$ cat config.mk
export PLATFORM = asap7
export DESIGN_NAME = controlador_jogo_flat
export DESIGN_NICKNAME = d
export VERILOG_FILES = /design/src/rtl/controlador_jogo_pkg.sv /design/src/rtl/controlador_jogo_if.sv /design/src/rtl/debounce_botao.sv /design/src/rtl/controlador_jogo.sv /design/src/flat_wrapper.sv
export SDC_FILE = /design/constraint.sdc
export NUM_CORES = 1
export LEC_CHECK = 0
export BUFFER_PORTS_ARGS = -buffer_cell BUFx2_ASAP7_75t_R
export CORE_MARGIN = 1.5
export CORE_UTILIZATION = 51
export CORNER = TC
export DETAILED_ROUTE_END_ITERATION = 8
export PLACE_DENSITY_LB_ADDON = 0.1
export SLEW_MARGIN = 40
export SYNTH_ARGS = -nofsm -noshare
export SYNTH_HDL_FRONTEND = slang
export SYNTH_SLANG_ARGS = --single-unit
$ cat constraint.sdc
# times in ps, capacitances in fF
create_clock -name clock -period 320 [get_ports clock]
set_input_delay 48 -clock clock [delete_from_list [all_inputs] [get_ports clock]]
set_output_delay 48 -clock clock [all_outputs]
set_load 1 [all_outputs]
$ cat src/rtl/controlador_jogo_pkg.sv
// Shared codes for the battleship sequencer: state encoding, mode switch values
// and LED-matrix geometry.
package controlador_jogo_pkg;

    typedef enum logic [2:0] {
        DESLIGADO  = 3'd0,
        PREPARACAO = 3'd1,
        PRONTO     = 3'd2,
        ATAQUE     = 3'd3,
        AGUARDA    = 3'd4,
        FIM        = 3'd5
    } estado_t;

    localparam logic [1:0] MODO_DESL = 2'b00;
    localparam logic [1:0] MODO_PREP = 2'b01;
    localparam logic [1:0] MODO_ATQ  = 2'b10;

    localparam int NUM_COLUNAS = 5;
    localparam int NUM_LINHAS  = 7;
    localparam int NUM_CELULAS = NUM_COLUNAS * NUM_LINHAS;

    // Both 00 and 11 switch the game off.
    function automatic logic modo_desligado(input logic [1:0] modo);
        return (modo == MODO_DESL) || (modo == 2'b11);
    endfunction

endpackage

$ cat src/rtl/controlador_jogo_if.sv
// Handshake between the sequencer and the map selector / attack manager.
interface controlador_jogo_if;

    logic       confirmar_mapa;
    logic       confirmar_ataque;
    logic       mapa_travado;
    logic [5:0] total_alvos;
    logic       resultado_valido;
    logic       acerto;
    logic       repetido;

    modport master (
        output confirmar_mapa,
        output confirmar_ataque,
        output mapa_travado,
        input  total_alvos,
        input  resultado_valido,
        input  acerto,
        input  repetido
    );

    modport slave (
        input  confirmar_mapa,
        input  confirmar_ataque,
        input  mapa_travado,
        output total_alvos,
        output resultado_valido,
        output acerto,
        output repetido
    );

endinterface

$ cat src/rtl/debounce_botao.sv
// Confirm button conditioning: 2-flop synchronizer, down-counting debouncer and
// a one-cycle pulse on the accepted press (high-to-low) transition.
module debounce_botao #(
    parameter int DEBOUNCE_CICLOS = 8
) (
    input  logic clock,
    input  logic reset_n,
    input  logic btn_n,
    output logic pressionado
);

    localparam int CW = $clog2(DEBOUNCE_CICLOS + 1);
    localparam logic [CW-1:0] CARGA = CW'(DEBOUNCE_CICLOS - 1);

    logic          sinc_1;
    logic          sinc_2;
    logic          nivel_aceito;
    logic [CW-1:0] contador;

    // Any sample equal to the accepted level restarts the count, so a bounce
    // never accumulates towards acceptance.
    always_ff @(posedge clock) begin
        if (!reset_n) begin
            sinc_1       <= 1'b1;
            sinc_2       <= 1'b1;
            nivel_aceito <= 1'b1;
            contador     <= CARGA;
            pressionado  <= 1'b0;
        end else begin
            sinc_1      <= btn_n;
            sinc_2      <= sinc_1;
            pressionado <= 1'b0;
            if (sinc_2 == nivel_aceito) begin
                contador <= CARGA;
            end else if (contador == '0) begin
                nivel_aceito <= sinc_2;
                contador     <= CARGA;
                pressionado  <= ~sinc_2;
            end else begin
                contador <= contador - 1'b1;
            end
        end
    end

endmodule

$ cat src/rtl/controlador_jogo.sv
// Battleship game sequencer: mode/button decoding, attack handshake, shot and
// hit counting, victory/defeat decision.
//
// state      | meaning
// DESLIGADO  | game off, all game registers cleared, matrix dark
// PREPARACAO | map editing; press locks the map (also pause state)
// PRONTO     | map locked, waiting for attack mode
// ATAQUE     | waiting for a press to fire a shot
// AGUARDA    | shot issued, waiting for the attack manager's result
// FIM        | game over, vitoria/derrota held until switched off
module controlador_jogo
    import controlador_jogo_pkg::*;
#(
    parameter int DEBOUNCE_CICLOS = 8,
    parameter int MAX_TENTATIVAS  = 20
) (
    input  logic                      clock,
    input  logic                      reset_n,
    input  logic [1:0]                modo,
    input  logic                      btn_confirmar_n,
    controlador_jogo_if.master        atq,
    output logic [2:0]                estado,
    output logic                      ligar_matriz,
    output logic [4:0]                tentativas_restantes,
    output logic [5:0]                acertos,
    output logic                      vitoria,
    output logic                      derrota
);

    localparam logic [4:0] TENT_CARGA = 5'(MAX_TENTATIVAS);
    localparam logic [5:0] ACERTOS_MAX = 6'(NUM_CELULAS);

    logic       pressionado;
    estado_t    estado_q, estado_d;
    logic [4:0] tent_q, tent_d, tent_pos;
    logic [5:0] acertos_q, acertos_d, acertos_pos;
    logic       vitoria_q, vitoria_d;
    logic       derrota_q, derrota_d;
    logic       travado_q, travado_d;
    logic       conf_mapa, conf_ataque;

    debounce_botao #(.DEBOUNCE_CICLOS(DEBOUNCE_CICLOS)) u_debounce (
        .clock       (clock),
        .reset_n     (reset_n),
        .btn_n       (btn_confirmar_n),
        .pressionado (pressionado)
    );

    always_ff @(posedge clock) begin
        if (!reset_n) begin
            estado_q  <= DESLIGADO;
            tent_q    <= TENT_CARGA;
            acertos_q <= '0;
            vitoria_q <= 1'b0;
            derrota_q <= 1'b0;
            travado_q <= 1'b0;
        end else begin
            estado_q  <= estado_d;
            tent_q    <= tent_d;
            acertos_q <= acertos_d;
            vitoria_q <= vitoria_d;
            derrota_q <= derrota_d;
            travado_q <= travado_d;
        end
    end

    always_comb begin
        estado_d    = estado_q;
        tent_d      = tent_q;
        acertos_d   = acertos_q;
        vitoria_d   = vitoria_q;
        derrota_d   = derrota_q;
        travado_d   = travado_q;
        tent_pos    = tent_q;
        acertos_pos = acertos_q;
        conf_mapa   = 1'b0;
        conf_ataque = 1'b0;

        if (modo_desligado(modo)) begin
            estado_d = DESLIGADO;
        end else begin
            case (estado_q)
                DESLIGADO: begin
                    if (modo == MODO_PREP) estado_d = PREPARACAO;
                end
                PREPARACAO: begin
                    // With the map already locked this is a pause: attack
                    // mode resumes without reloading the counters.
                    if (modo == MODO_PREP && pressionado && !travado_q) begin
                        conf_mapa = 1'b1;
                        travado_d = 1'b1;
                        estado_d  = PRONTO;
                    end else if (modo == MODO_ATQ && travado_q) begin
                        estado_d = ATAQUE;
                    end
                end
                PRONTO: begin
                    if (modo == MODO_ATQ) begin
                        tent_d    = TENT_CARGA;
                        acertos_d = '0;
                        if (atq.total_alvos == '0) begin
                            vitoria_d = 1'b1;
                            estado_d  = FIM;
                        end else begin
                            estado_d = ATAQUE;
                        end
                    end
                end
                ATAQUE: begin
                    if (modo == MODO_PREP) begin
                        estado_d = PREPARACAO;
                    end else if (pressionado) begin
                        conf_ataque = 1'b1;
                        estado_d    = AGUARDA;
                    end
                end
                AGUARDA: begin
                    if (modo == MODO_PREP) begin
                        estado_d = PREPARACAO;
                    end else if (atq.resultado_valido) begin
                        if (atq.repetido) begin
                            estado_d = ATAQUE;
                        end else begin
                            tent_pos    = (tent_q != '0) ? tent_q - 1'b1 : tent_q;
                            acertos_pos = (atq.acerto && acertos_q < ACERTOS_MAX) ?
                                          acertos_q + 1'b1 : acertos_q;
                            tent_d      = tent_pos;
                            acertos_d   = acertos_pos;
                            if (acertos_pos == atq.total_alvos) begin
                                vitoria_d = 1'b1;
                                estado_d  = FIM;
                            end else if (tent_pos == '0) begin
                                derrota_d = 1'b1;
                                estado_d  = FIM;
                            end else begin
                                estado_d = ATAQUE;
                            end
                        end
                    end
                end
                FIM: begin
                end
                default: estado_d = DESLIGADO;
            endcase
        end

        if (estado_d == DESLIGADO) begin
            tent_d    = TENT_CARGA;
            acertos_d = '0;
            vitoria_d = 1'b0;
            derrota_d = 1'b0;
            travado_d = 1'b0;
        end
    end

    assign estado               = estado_q;
    assign ligar_matriz         = estado_q inside {PREPARACAO, PRONTO, ATAQUE, AGUARDA, FIM};
    assign tentativas_restantes = tent_q;
    assign acertos              = acertos_q;
    assign vitoria              = vitoria_q;
    assign derrota              = derrota_q;
    assign atq.confirmar_mapa   = conf_mapa;
    assign atq.confirmar_ataque = conf_ataque;
    assign atq.mapa_travado     = travado_q;

endmodule

$ cat src/flat_wrapper.sv
// flat-port wrapper written by rule: the top's interface ports become plain ports
module controlador_jogo_flat import controlador_jogo_pkg::*;
#(
    parameter int DEBOUNCE_CICLOS = 8,
    parameter int MAX_TENTATIVAS  = 20
)
  (clock, reset_n, modo, btn_confirmar_n, estado, ligar_matriz, tentativas_restantes, acertos, vitoria, derrota, atq_confirmar_mapa, atq_confirmar_ataque, atq_mapa_travado, atq_total_alvos, atq_resultado_valido, atq_acerto, atq_repetido);
  controlador_jogo_if atq_i ();
  input  logic clock;
  input  logic reset_n;
  input  logic [1:0] modo;
  input  logic btn_confirmar_n;
  output logic [2:0] estado;
  output logic ligar_matriz;
  output logic [4:0] tentativas_restantes;
  output logic [5:0] acertos;
  output logic vitoria;
  output logic derrota;
  output wire logic [$bits(atq_i.confirmar_mapa)-1:0] atq_confirmar_mapa;
  output wire logic [$bits(atq_i.confirmar_ataque)-1:0] atq_confirmar_ataque;
  output wire logic [$bits(atq_i.mapa_travado)-1:0] atq_mapa_travado;
  input wire logic [$bits(atq_i.total_alvos)-1:0] atq_total_alvos;
  input wire logic [$bits(atq_i.resultado_valido)-1:0] atq_resultado_valido;
  input wire logic [$bits(atq_i.acerto)-1:0] atq_acerto;
  input wire logic [$bits(atq_i.repetido)-1:0] atq_repetido;
  assign atq_confirmar_mapa = atq_i.confirmar_mapa;
  assign atq_confirmar_ataque = atq_i.confirmar_ataque;
  assign atq_mapa_travado = atq_i.mapa_travado;
  assign atq_i.total_alvos = atq_total_alvos;
  assign atq_i.resultado_valido = atq_resultado_valido;
  assign atq_i.acerto = atq_acerto;
  assign atq_i.repetido = atq_repetido;
  controlador_jogo #(.DEBOUNCE_CICLOS(DEBOUNCE_CICLOS), .MAX_TENTATIVAS(MAX_TENTATIVAS)) u_core (.clock(clock), .reset_n(reset_n), .modo(modo), .btn_confirmar_n(btn_confirmar_n), .atq(atq_i), .estado(estado), .ligar_matriz(ligar_matriz), .tentativas_restantes(tentativas_restantes), .acertos(acertos), .vitoria(vitoria), .derrota(derrota));
endmodule
== Word level (Yosys, flattened, before mapping) ==
Index checks and enable logic that the tools add are counted.
Widths: inputs -> output; s select.

* Input bits: 14
* Register bits: 25
* Word-level logic and storage cells: 102
* Output and inout port bits: 20

* Reductions and logical operators: 23
* Equal/unequal tests: 16
* Add/subtract/negate cells: 3
* Mux-type cells: 40
* Magnitude comparators: 1
* Bitwise logic cells: 8

{| class="wikitable"
|+ Operator list
! kind !! count
|-
| $mux 3 || 13
|-
| $mux 6 || 5
|-
| $mux 5 || 5
|-
| $pmux 3 s6 || 1
|-
| $mux 1 || 13
|-
| $pmux 6 s2 || 1
|-
| $pmux 5 s2 || 1
|-
| $reduce_bool 5->1 || 2
|-
| $not 1->1 || 8
|-
| $reduce_and 8->1 || 1
|-
| $reduce_and 7->1 || 1
|-
| $add 6x1->6 const B || 1
|-
| $eq 3x2->1 const B || 2
|-
| $eq 3x3->1 const B || 2
|-
| $eq 6x6->1 || 1
|-
| $logic_not 3->1 || 2
|-
| $logic_not 6->1 || 1
|-
| $lt 6x6->1 const B || 1
|-
| $ne 2x1->1 const B || 3
|-
| $ne 2x2->1 const B || 3
|-
| $reduce_and 6->1 || 1
|-
| $reduce_or 3->1 || 2
|-
| $logic_not 5->1 || 1
|-
| $sub 5x1->5 const B || 1
|-
| other kinds (15) || 19
|}

== Longest topological paths before layout ==
Gate-level depths: netlist (run 1).

* Depth in word-level cells: 12
* Mapped depth: 10
* Mapped depth without buffers: 8

== Cells and area by module ==
A second synthesis (run 1) with hierarchy kept.

* Cell total of the unflattened synthesis: 216
* Area, all modules: 25.763 um^2

{| class="wikitable"
|+ Modules (own cells, without submodules)
! module !! sequential area each (um^2) !! area an instance (um^2) !! cells an instance !! instances
|-
| controlador_jogo || 4.957 || 21.287 || 187 || 1
|-
| debounce_botao || 2.333 || 4.476 || 29 || 1
|}

== Worst setup path after synthesis (run 1) ==
OpenSTA, ideal clock, no wires.

* Path kind: reg-to-reg
* Start: register u_core.acertos_q[2], in the netlist u_core.acertos[2]
* End: register u_core.travado_q, in the netlist u_core.atq.mapa_travado
* Path slack: -15.0 ps
* Clock period less this slack: 335.0 ps
* Path buffers: 1
* Stages on the path, launching flop included: 10
* Data required time: 299.2 ps
* Arrival: 314.2 ps
* Setup time: 20.8 ps
* Cell sequence: DFFHQNx1 OR3x2 OR2x2 XNOR2x1 AND5x1 AND3x2 OAI21x1 AO21x2 BUFx12f AOI21x1

* Word-level cells in the longest chain between the ends: 12
* Elaborated cells between the ends (all ways): 13
* Those cells by class: add/sub (1); order compare (1); eq/ne (1); mux (7); reduce/logical (3)

{| class="wikitable"
|+ RTL lines
! element !! RTL line !! text
|-
| start, declared || controlador_jogo.sv:36 || <nowiki>logic [5:0] acertos_q, acertos_d, acertos_pos;</nowiki>
|-
| start signal, assigned || controlador_jogo.sv:60 || <nowiki>acertos_q <= acertos_d;</nowiki>
|-
| $lt 6x6->1 || controlador_jogo.sv:125 || <nowiki>acertos_pos = (atq.acerto && acertos_q < ACERTOS_MAX) ?</nowiki>
|-
| $logic_and 1x1->1 || controlador_jogo.sv:125 ||
|-
| $mux 6 (*) || controlador_jogo.sv:125 ||
|-
| $eq 6x6->1 (*) || controlador_jogo.sv:129 || <nowiki>if (acertos_pos == atq.total_alvos) begin</nowiki>
|-
| $mux 3 (*) || controlador_jogo.sv:129 ||
|-
| $mux 3 (*) || controlador_jogo.sv:121 || <nowiki>if (atq.repetido) begin</nowiki>
|-
| $mux 3 (*) || controlador_jogo.sv:120 || <nowiki>end else if (atq.resultado_valido) begin</nowiki>
|-
| $mux 3 (*) || controlador_jogo.sv:118 || <nowiki>if (modo == MODO_PREP) begin</nowiki>
|-
| $pmux 3 s6 (*) || controlador_jogo.sv:82 || <nowiki>case (estado_q)</nowiki>
|-
| $mux 3 (*) || controlador_jogo.sv:79 || <nowiki>if (modo_desligado(modo)) begin</nowiki>
|-
| $logic_not 3->1 (*) || controlador_jogo.sv:147 || <nowiki>if (estado_d == DESLIGADO) begin</nowiki>
|-
| $reduce_or 2->1 (no line) (*) || -- ||
|-
| end signal, assigned || controlador_jogo.sv:63 || <nowiki>travado_q <= travado_d;</nowiki>
|-
| end, declared || controlador_jogo.sv:39 || <nowiki>logic travado_q, travado_d;</nowiki>
|}

Mark *: on every way between the ends. The rest lies on a longest branch, timed or not.
A chain may end at the register's enable or synchronous reset.

== Final worst setup path (run 1) ==
* Start: register u_core.acertos_q[2], in the netlist u_core.acertos[2]
* End: register u_core.derrota_q, in the netlist u_core.derrota

* Word-level cells in the longest chain between the ends: 12
* Elaborated cells between the ends (all ways): 15
* Those cells by class: add/sub (1); order compare (1); eq/ne (1); mux (7); bitwise (1); reduce/logical (4)

{| class="wikitable"
|+ RTL lines
! element !! RTL line !! text
|-
| $lt 6x6->1 || controlador_jogo.sv:125 ||
|-
| $logic_and 1x1->1 || controlador_jogo.sv:125 ||
|-
| $mux 6 (*) || controlador_jogo.sv:125 ||
|-
| $eq 6x6->1 (*) || controlador_jogo.sv:129 ||
|-
| $mux 3 || controlador_jogo.sv:129 ||
|-
| $mux 3 || controlador_jogo.sv:121 ||
|-
| $mux 3 || controlador_jogo.sv:120 ||
|-
| $mux 3 || controlador_jogo.sv:118 ||
|-
| $pmux 3 s6 || controlador_jogo.sv:82 ||
|-
| $mux 3 || controlador_jogo.sv:79 ||
|-
| $logic_not 3->1 || controlador_jogo.sv:147 ||
|-
| $reduce_or 2->1 (no line) || -- ||
|-
| end signal, assigned || controlador_jogo.sv:62 || <nowiki>derrota_q <= derrota_d;</nowiki>
|-
| end, declared || controlador_jogo.sv:38 || <nowiki>logic derrota_q, derrota_d;</nowiki>
|}

Marked as above.

==> qor.yml, run 1 <==
grt_overflow: 0
initial_core_util_pct: 53.6
max_freq_mhz: 2970
slew_violations: 0
fillers: 285
dp_hpwl_um: 422
relSlewSlack_pct: 81.8
synth_fp_nets: 217
netlist_top_cells_count: "INVx1, DFFHQNx1, NAND2x1, OA21x2, AO21x1"
synth_area_leaders: "DFFHQNx1, OA21x2, NAND2x1, INVx1, AO21x1"
rsz0062_at_grt: "true"
worstMarginPinSlew_ps: 58.3
first_global_vias: 1888
crit_arrival_ps: 373
peakVddDrop_mv: 1.62
syn2layout_area_growth_pct: 27.5
layout.cells.non_filler: 320
hold_violations: 0
worstPathRequired_ps: 357
antenna_cells: 0
critical_path_class: "flop to flop"
grt_max_degree: 15
cts_buffers: 3
status: "complete, but fails checks"
setup_viol: 14
powerDensity_mw_per_mm2: 5090
nNetsFinal: 285
ys_async_sr_fraction_pct: 0
die_height_um: 10.1
synth_cell_types: 38
fin_crit_sh_pct: 105
synth_top_area_share_pct: 28.7
gp_congestion: 0.520
coreArea_um2: 47.4
drive_gt1_share_pct: 49.3
grt_pass1_wl_um: 828
r2r_slack_ps: -16
syn-instance-count: 203
vias: 1975
crit_end: "u_core.derrota$_SDFFE_PP0P_"
syn-mean-instance-area_um2: 0.125
portBuffers: 33
worst_slack_ps: -16.3
yosysSeqAreaShare_pct: 28.7
vias_per_cell: 6.17
design_power_total_uw: 165
root_buffer: "BUFx2"
crit_start: "u_core.acertos[2]$_SDFFE_PP0P_"
critical_path.slowest_cell: "DFFHQNx1"
drt_wl_total_um: 498
wl_per_cell_um: 1.56
crit_chain: "OR3x2, OR2x2, XNOR2x1, AND5x1, AND3x2, OAI21x1, AO21x2, BUFx4f, AOI21x1"
synth.most_common_cell: "INVx1"
critPathMaxStageDelay_ps: 72
finalCriticalPeriod_ps: 336
cp_max_fo: 6
maxCapViolCount: 0
clkTransAtPathRegs_ps: 43
synth.cell_area_um2: 25.4
yosysTopAreaCell: "DFFHQNx1"
place_inst: 315
reg2regPathDepth: 9
ys_seq_elements: 25
max-clock-path-buffers: 2
synth_ff_type: "DFFHQNx1"
failed_checks: "setup timing"
reg2reg_to: "u_core.derrota$_SDFFE_PP0P_"
finClkSkew_ps: 4.63
firstDrtPassIters: 2
drc: 0
die_width_um: 10.1
cts_tree: "built"
r2r_start: "u_core.acertos[2]$_SDFFE_PP0P_"
cts_sinks: 25
dr.first_iter.drc_count: 25
place_ws_ps: -12.6
min_path_type: "input pin to flop"
ys_warn_count: 1
pin_count: 34
whs_ps: 4.83
startpoint_type: "flop"
end_kind: "flop"
drtAntennaViolNets: 0
die_area_um2: 101
htree_levels: 1
clock_latency_ps: 50
track_usage_pct: 6.25
rows: 25
p_leak_nw: 34.2
## metrics by stage
step | TNS [ps] | util, % | cell area (µm²)
floorplan | -120 | - | 25.4
CTS | -146 | 68.3 | 32.4
detailed placement | -109 | 67.1 | 31.8
global placement | -75.4 | 67.1 | 31.8
finish | -138 | 68.3 | 32.4
global route | -245 | 68.3 | 32.4
## placed cells by master (no fill, tap or decap), types with 4 or more instances in the layout
cell type / count
INVx1: 26
OR3x1: 9
BUFx2: 36
AO21x1: 12
NAND2x1: 17
AND2x2: 8
OAI21x1: 4
NOR2x1: 9
OR2x2: 5
BUFx3: 30
OA21x2: 17
OA211x2: 5
AOI21x1: 7
NOR2x2: 6
XOR2x2: 6
AND3x1: 9
XNOR2x1: 4
DFFHQNx1: 25
## what timing repair did
action	CTS	global route
setup buffers	1	0
gates resized for setup	1	0
pin swaps	1	2
hold buffers	0	0
setup endpoints to repair	14	14
## state kept, by name (all words and copies together) (netlist names)
register	cells
u_core.acertos	6
u_core.tentativas_restantes	5
u_core.u_debounce.contador	4
u_core.estado	3
u_core.atq.mapa_travado	1
u_core.derrota	1
u_core.u_debounce.nivel_aceito	1
u_core.u_debounce.pressionado	1
u_core.u_debounce.sinc_1	1
u_core.u_debounce.sinc_2	1
u_core.vitoria	1
## worst max-delay path: cells and delay by family (launching register included)
family	cells	cell delay, ps
flops	1	72
xor+xnor	1	12
compound gates	3	62
simple gates	4	149
buf+inv	1	27
## how the worst min path moves through the flow
stage | depth (start not counted) | end | startpoint | slack (ps)
global route | 3 | u_core.u_debounce.sinc_1$_SDFF_PN1_ | btn_confirmar_n | 3
global placement | 1 | u_core.u_debounce.sinc_2$_SDFF_PN1_ | u_core.u_debounce.sinc_1$_SDFF_PN1_ | 46
detailed placement | 1 | u_core.u_debounce.sinc_2$_SDFF_PN1_ | u_core.u_debounce.sinc_1$_SDFF_PN1_ | 47
floorplan | 1 | u_core.u_debounce.sinc_2$_SDFF_PN1_ | u_core.u_debounce.sinc_1$_SDFF_PN1_ | 46
CTS | 3 | u_core.u_debounce.sinc_1$_SDFF_PN1_ | btn_confirmar_n | 4
finish | 3 | u_core.u_debounce.sinc_1$_SDFF_PN1_ | btn_confirmar_n | 5
## power by group
group	internal [mW]	switching [mW]	leakage, nW	total [mW]
clock	0.0228	0.0283	0.512	0.0511
combinational	0.0104	0.0105	28.3	0.0209
sequential	0.0920	0.000626	5.43	0.0926
total	0.125	0.0394	34.2	0.165
## metal layers
| metal | part of all wire [%] | wire, µm | track usage, % | up-vias |
|---|---|---|---|---|
| M1 | - | - | - | 820 |
| M2 | 41 | 203 | 14.0 | 1031 |
| M3 | 48 | 240 | 12.8 | 104 |
| M4 | 7.8 | 39 | 1.87 | 20 |
| M5 | 3.0 | 15 | 1.51 | 0 |
| M6 | 0 | 0 | 0 | 0 |
| M7 | 0 | 0 | 0 | - |
## layout make-up
class                      count  area [µm²]  area share (%)
tap                           50        1.46            4.51
multi-input combinational    146        16.3            50.5
sequential                    25        7.29            22.5
timing repair buffer          67        5.58            17.3
inverter                      28        1.25            3.88
clock buffer                   4       0.423            1.31
## kinds of logic after synthesis
family	share of synthesized area [%]
AO/OA/AOI/OAI	26.0
AND/OR/NAND/NOR	30.6
flip-flops	28.7
buffers and inverters	6.89
XOR/XNOR	7.87
No activity file was read; power rests on OpenSTA's default activity.
==> inputs of run 2 (changes only) <==
--- a/config.mk
+++ b/config.mk
@@ -5,9 +5,10 @@
 export SDC_FILE = /design/constraint.sdc
 export NUM_CORES = 1
 export LEC_CHECK = 0
+export ABC_AREA = 1
 export BUFFER_PORTS_ARGS = -buffer_cell BUFx2_ASAP7_75t_R
 export CORE_MARGIN = 1.5
-export CORE_UTILIZATION = 51
+export CORE_UTILIZATION = 50
 export CORNER = TC
 export DETAILED_ROUTE_END_ITERATION = 8
 export PLACE_DENSITY_LB_ADDON = 0.1
==> qor.yml, run 2 <==
place_area_um2: 37.1
crit_chain: "OAI21x1, OAI21x1, BUFx6f, AOI21x1, NOR2x1, XOR2x2, NAND2x1, NOR2x1, NAND2x1, AOI21x1, OAI21x1, AOI21x1, BUFx6f, AOI21x1"
max-clock-path-buffers: 2
worstPathRequired_ps: 358
yosysTopAreaCell: "DFFHQNx1"
cts_sinks: 25
grt_overflow: 0
pin_count: 34
drt_wl_total_um: 570
synth_xor_area_share_pct: 5.23
gp_congestion: 0.557
vias: 2384
firstDrtPassIters: 3
powerDensity_mw_per_mm2: 4160
ys_seq_elements: 25
fin_area_um2: 37.7
drive_gt1_share_pct: 35.1
portBuffers: 33
fillers: 365
synth_ff_type: "DFFHQNx1"
synth_comb_area_leader: "simple AND/OR/NAND/NOR gates"
drtAntennaViolNets: 0
synthSimpleGateAreaFrac_pct: 30.6
worstMarginPinSlew_ps: 77.2
pwr-share-seq_pct: 59.0
antenna_cells: 0
syn2layout_area_growth_pct: 22.9
clkTransAtPathRegs_ps: 41
root_buffer: "BUFx2"
synth-compound-area-share_pct: 29.6
finalCriticalPeriod_ps: 353
peakVddDrop_mv: 1.90
startpoint_type: "flop"
setup_viol: 15
syn-instance-count: 276
slew_violations: 0
ys_warn_count: 1
max_freq_mhz: 2840
dp_hpwl_um: 490
synthAdderAreaFrac_pct: 0
worst_slack_ps: -32.6
vias_per_cell: 5.99
cts_buffers: 3
hold_violations: 0
m4_length_um: 40
drc: 0
relSlewSlack_pct: 75.9
coreArea_um2: 58.8
die_width_um: 10.8
end_kind: "flop"
finClkSkew_ps: 4.48
cp_common_cell: "AOI21x1"
die_height_um: 10.8
most-common-layout-cells: "INVx1, BUFx2, BUFx3"
critical_path_class: "flop to flop"
htree_levels: 1
cts_tree: "built"
crit_arrival_ps: 390
clock_latency_ps: 50
track_usage_pct: 5.96
min_path_type: "input pin to flop"
switching_share_pct: 26.7
yosysSeqAreaShare_pct: 23.8
synth_fp_nets: 290
maxCapViolCount: 0
nNetsFinal: 357
initial_core_util_pct: 52.2
status: "complete, but fails checks"
die_area_um2: 117
largest_register_ffs: 6
place_ws_ps: -28.8
p_clk_share_pct: 25.5
synth.cell_area_um2: 30.7
rows: 28
failed_checks: "setup timing"
final_common_cell: "INVx1"
netlist_top_cells_count: "INVx1, AOI21x1, NOR2x1, DFFHQNx1, OAI21x1"
critPathMaxStageDelay_ps: 72
grt_max_degree: 14
grt_pass1_wl_um: 968
rsz0062_at_grt: "true"
ys_async_sr_fraction_pct: 0
synth.most_common_cell: "INVx1"
synth_area_leaders: "DFFHQNx1, AOI21x1, OAI21x1, NOR2x1, INVx1"
cts.hold.buffers_added: 0
routedLengthm2_um: 247
first_global_vias: 2219
synth_cell_types: 26
p_leak_nw: 39.6
critical_path.slowest_cell: "DFFHQNx1"
power_switching_uw: 41.8
cp_max_fo: 11
syn-mean-instance-area_um2: 0.111
synth_top_area_share_pct: 23.8
wl_per_cell_um: 1.43
combPwrFrac_pct: 15.5
wl_m3_um: 266
fin_crit_sh_pct: 110
dr.first_iter.drc_count: 17
p_int_uw: 115
[run 2: cell types whose count changed after synthesis, moves of 4 or more]
cell / change
INVx1: +25
AOI21x1: +22
OAI21x1: +21
NOR2x1: +17
OA21x2: -8
NAND2x1: +7
NOR2x2: -6
OA22x2: +5
AND2x2: +4
NAND3x1: +4
OA211x2: -4
XNOR2x1: -4
[run 2: cells by family (layout without fill, tap and decap cells)]
logic type | count (synthesis) | count (layout)
buffers and inverters | 62 | 128
DFF | 25 | 25
and+or+nand+nor | 99 | 99
AOI/OAI and AO/OA | 80 | 80
xor gates and xnor gates | 10 | 10
[run 2: area by class of cell]
cell class	instances	area (µm²)	share of cell area [%]
Sequential cell	25	7.29	19.3
Multi-Input combinational cell	189	20.1	53.2
Timing Repair Buffer	71	6.05	16.0
Tap cell	56	1.63	4.33
Clock buffer	4	0.292	0.773
Inverter	53	2.36	6.26
[run 2: path summary, 6_finish.rpt]
check	startpoint	endpoint	slack, ps	cells after the start
hold / removal	btn_confirmar_n	u_core.u_debounce.sinc_1$_SDFF_PN1_	6	3
setup / recovery	u_core.acertos[2]$_SDFFE_PP0P_	u_core.tentativas_restantes[3]$_SDFFE_PP0P_	-33	14
hold reg to reg	u_core.u_debounce.sinc_1$_SDFF_PN1_	u_core.u_debounce.sinc_2$_SDFF_PN1_	45	1
setup reg to reg	u_core.acertos[2]$_SDFFE_PP0P_	u_core.tentativas_restantes[3]$_SDFFE_PP0P_	-33	14
[run 2: metrics by stage]
stage / TNS (ps) / total power [mW] / utilization (%) / std cells / hold slack, ps
global route: -735 / 0.161 / 64.1 / 398 / 3.70
finish: -440 / 0.157 / 64.1 / 398 / 6.44
floorplan: -409 / 0.114 / - / 276 / 42.7
CTS: -430 / 0.158 / 64.1 / 398 / 5.62
global placement: -335 / 0.121 / 63.1 / 391 / 46.2
detailed placement: -389 / 0.121 / 63.1 / 391 / 46.4
[run 2: metal layers]
metal / vias to the layer above / track usage [%] / share of wire [%]
M1: 1024 / - / -
M2: 1236 / 14.2 / 43
M3: 103 / 11.7 / 47
M4: 21 / 1.46 / 7.0
M5: 0 / 1.41 / 2.6
M6: 0 / 0 / 0
M7: - / 0 / 0
[run 2: power by group through the flow]
stage | Sequential, mW | Combinational [mW] | Clock [mW]
2_1_floorplan | 0.0968 | 0.0168 | 0
3_3_place_gp | 0.0968 | 0.0243 | 0
3_5_place_dp | 0.0968 | 0.0244 | 0
4_1_cts | 0.0926 | 0.0244 | 0.0406
5_1_grt | 0.0926 | 0.0256 | 0.0429
6_report | 0.0926 | 0.0243 | 0.0400
[run 2: critical path: cells and delay by family, from the launching register on]
family / cells / cell delay, ps
and+or+nand+nor: 4 / 59
xor gates and xnor gates: 1 / 30
DFF: 1 / 72
AOI/OAI and AO/OA: 7 / 123
buffers and inverters: 2 / 53
[run 2: timing repair]
action,CTS,global route
setup buffers,3,0
gates cloned,0,0
pin swaps,0,3
setup endpoints to repair,16,17
gates resized for setup,1,1
==> inputs of run 3 (changes only) <==
--- a/config.mk
+++ b/config.mk
@@ -12,7 +12,8 @@
 export CORNER = TC
 export DETAILED_ROUTE_END_ITERATION = 8
 export PLACE_DENSITY_LB_ADDON = 0.1
-export SLEW_MARGIN = 40
+export RECOVER_POWER = 50
+export SLEW_MARGIN = 30
 export SYNTH_ARGS = -nofsm -noshare
 export SYNTH_HDL_FRONTEND = slang
 export SYNTH_SLANG_ARGS = --single-unit
==> qor.yml, run 3 (synthesis gave the netlist of run 2 again) <==
die_area_um2: 117
wl_per_cell_um: 1.43
cts_tree: "built"
drc: 0
cts_buffers: 3
drt_wl_total_um: 570
grt_max_degree: 14
cts.hold.buffers_added: 0
final_util_pct: 64.1
most-common-layout-cells: "INVx1, BUFx2, BUFx3"
max_freq_mhz: 2840
crit_arrival_ps: 390
startpoint_type: "flop"
first_global_vias: 2219
powerDensity_mw_per_mm2: 4160
pin_count: 34
max-clock-path-buffers: 2
setup_viol: 15
fin_area_um2: 37.7
finClkSkew_ps: 4.48
rsz0062_at_grt: "true"
min_path_type: "input pin to flop"
die_width_um: 10.8
critical_path_class: "flop to flop"
slew_violations: 0
worstMarginPinSlew_ps: 77.2
design_power_total_uw: 157
drive_gt1_share_pct: 35.1
clock_latency_ps: 50
final_common_cell: "INVx1"
peakVddDrop_mv: 1.90
vias_per_cell: 5.99
place_inst: 391
drtAntennaViolNets: 0
vias: 2384
place_ws_ps: -28.8
place_area_um2: 37.1
rows: 28
nNetsFinal: 357
fin_crit_sh_pct: 110
grt_overflow: 0
cp_max_fo: 11
end_kind: "flop"
worst_slack_ps: -32.6
reg2regPathDepth: 14
htree_levels: 1
dp_hpwl_um: 490
grt_pass1_wl_um: 968
cts_sinks: 25
finalCriticalPeriod_ps: 353
antenna_cells: 0
portBuffers: 33
track_usage_pct: 5.96
gp_congestion: 0.557
p_leak_nw: 39.5
firstDrtPassIters: 3
initial_core_util_pct: 52.2
worstPathRequired_ps: 358
clkTransAtPathRegs_ps: 41
relSlewSlack_pct: 75.9
largest_register_ffs: 6
die_height_um: 10.8
status: "complete, but fails checks"
failed_checks: "setup timing"
coreArea_um2: 58.8
dr.first_iter.drc_count: 17
maxCapViolCount: 0
hold_violations: 0
root_buffer: "BUFx2"
layout.cells.non_filler: 398
syn2layout_area_growth_pct: 22.8
hold_depth: 3
-- run 3: cell types whose count changed in the layout (fill, tap and decap cells not counted) --
cell	before	now
BUFx2	37	38
BUFx3	32	31
-- run 3: critical path, cell delays in order (launching register included) --
cell and delay (ps):
DFFHQNx1 72, OAI21x1 20, OAI21x1 29, BUFx6f 27, AOI21x1 14, NOR2x1 17
XOR2x2 30, NAND2x1 14, NOR2x1 12, NAND2x1 16, AOI21x1 15, OAI21x1 16
AOI21x1 15, BUFx6f 27, AOI21x1 14
-- run 3: final cells by class --
cell class              count  area, µm²
multi-input cells         189       20.1
repair buffers             71       6.04
clock buffers               4      0.292
flip-flops and latches     25       7.29
fillers                   366       21.1
well taps                  56       1.63
inverters                  53       2.36
-- run 3: metrics by stage --
step,setup TNS (ps),hold WS [ps]
global route,-735,3.70
finish,-440,6.44
detailed placement,-389,46.4
CTS,-430,5.62
floorplan,-409,42.7
global placement,-335,46.2
-- run 3: report_power, final --
group	switching [mW]	internal, mW
Sequential	0.000599	0.0920
Clock	0.0271	0.0128
Combinational	0.0141	0.0102
-- run 3: repair_timing --
item                                    4_1_cts  5_1_grt
endpoints found under the setup margin       16       17
pin swaps                                     0        3
gates resized for setup                       1        1
setup buffers                                 3        0
-- run 3: worst paths after layout --
check / from / endpoint / slack (ps)
max: u_core.acertos[2]$_SDFFE_PP0P_ / u_core.tentativas_restantes[3]$_SDFFE_PP0P_ / -33
min: btn_confirmar_n / u_core.u_debounce.sinc_1$_SDFF_PN1_ / 6
max reg2reg: u_core.acertos[2]$_SDFFE_PP0P_ / u_core.tentativas_restantes[3]$_SDFFE_PP0P_ / -33
min reg2reg: u_core.u_debounce.sinc_1$_SDFF_PN1_ / u_core.u_debounce.sinc_2$_SDFF_PN1_ / 45
-- run 3: per-layer routing --
metal | vias up | global-route usage, % | wire length, µm
M7 | - | 0 | 0
M6 | 0 | 0 | 0
M5 | 0 | 1.41 | 15
M4 | 21 | 1.46 | 40
M3 | 103 | 11.7 | 266
M2 | 1236 | 14.2 | 247
M1 | 1024 | - | -
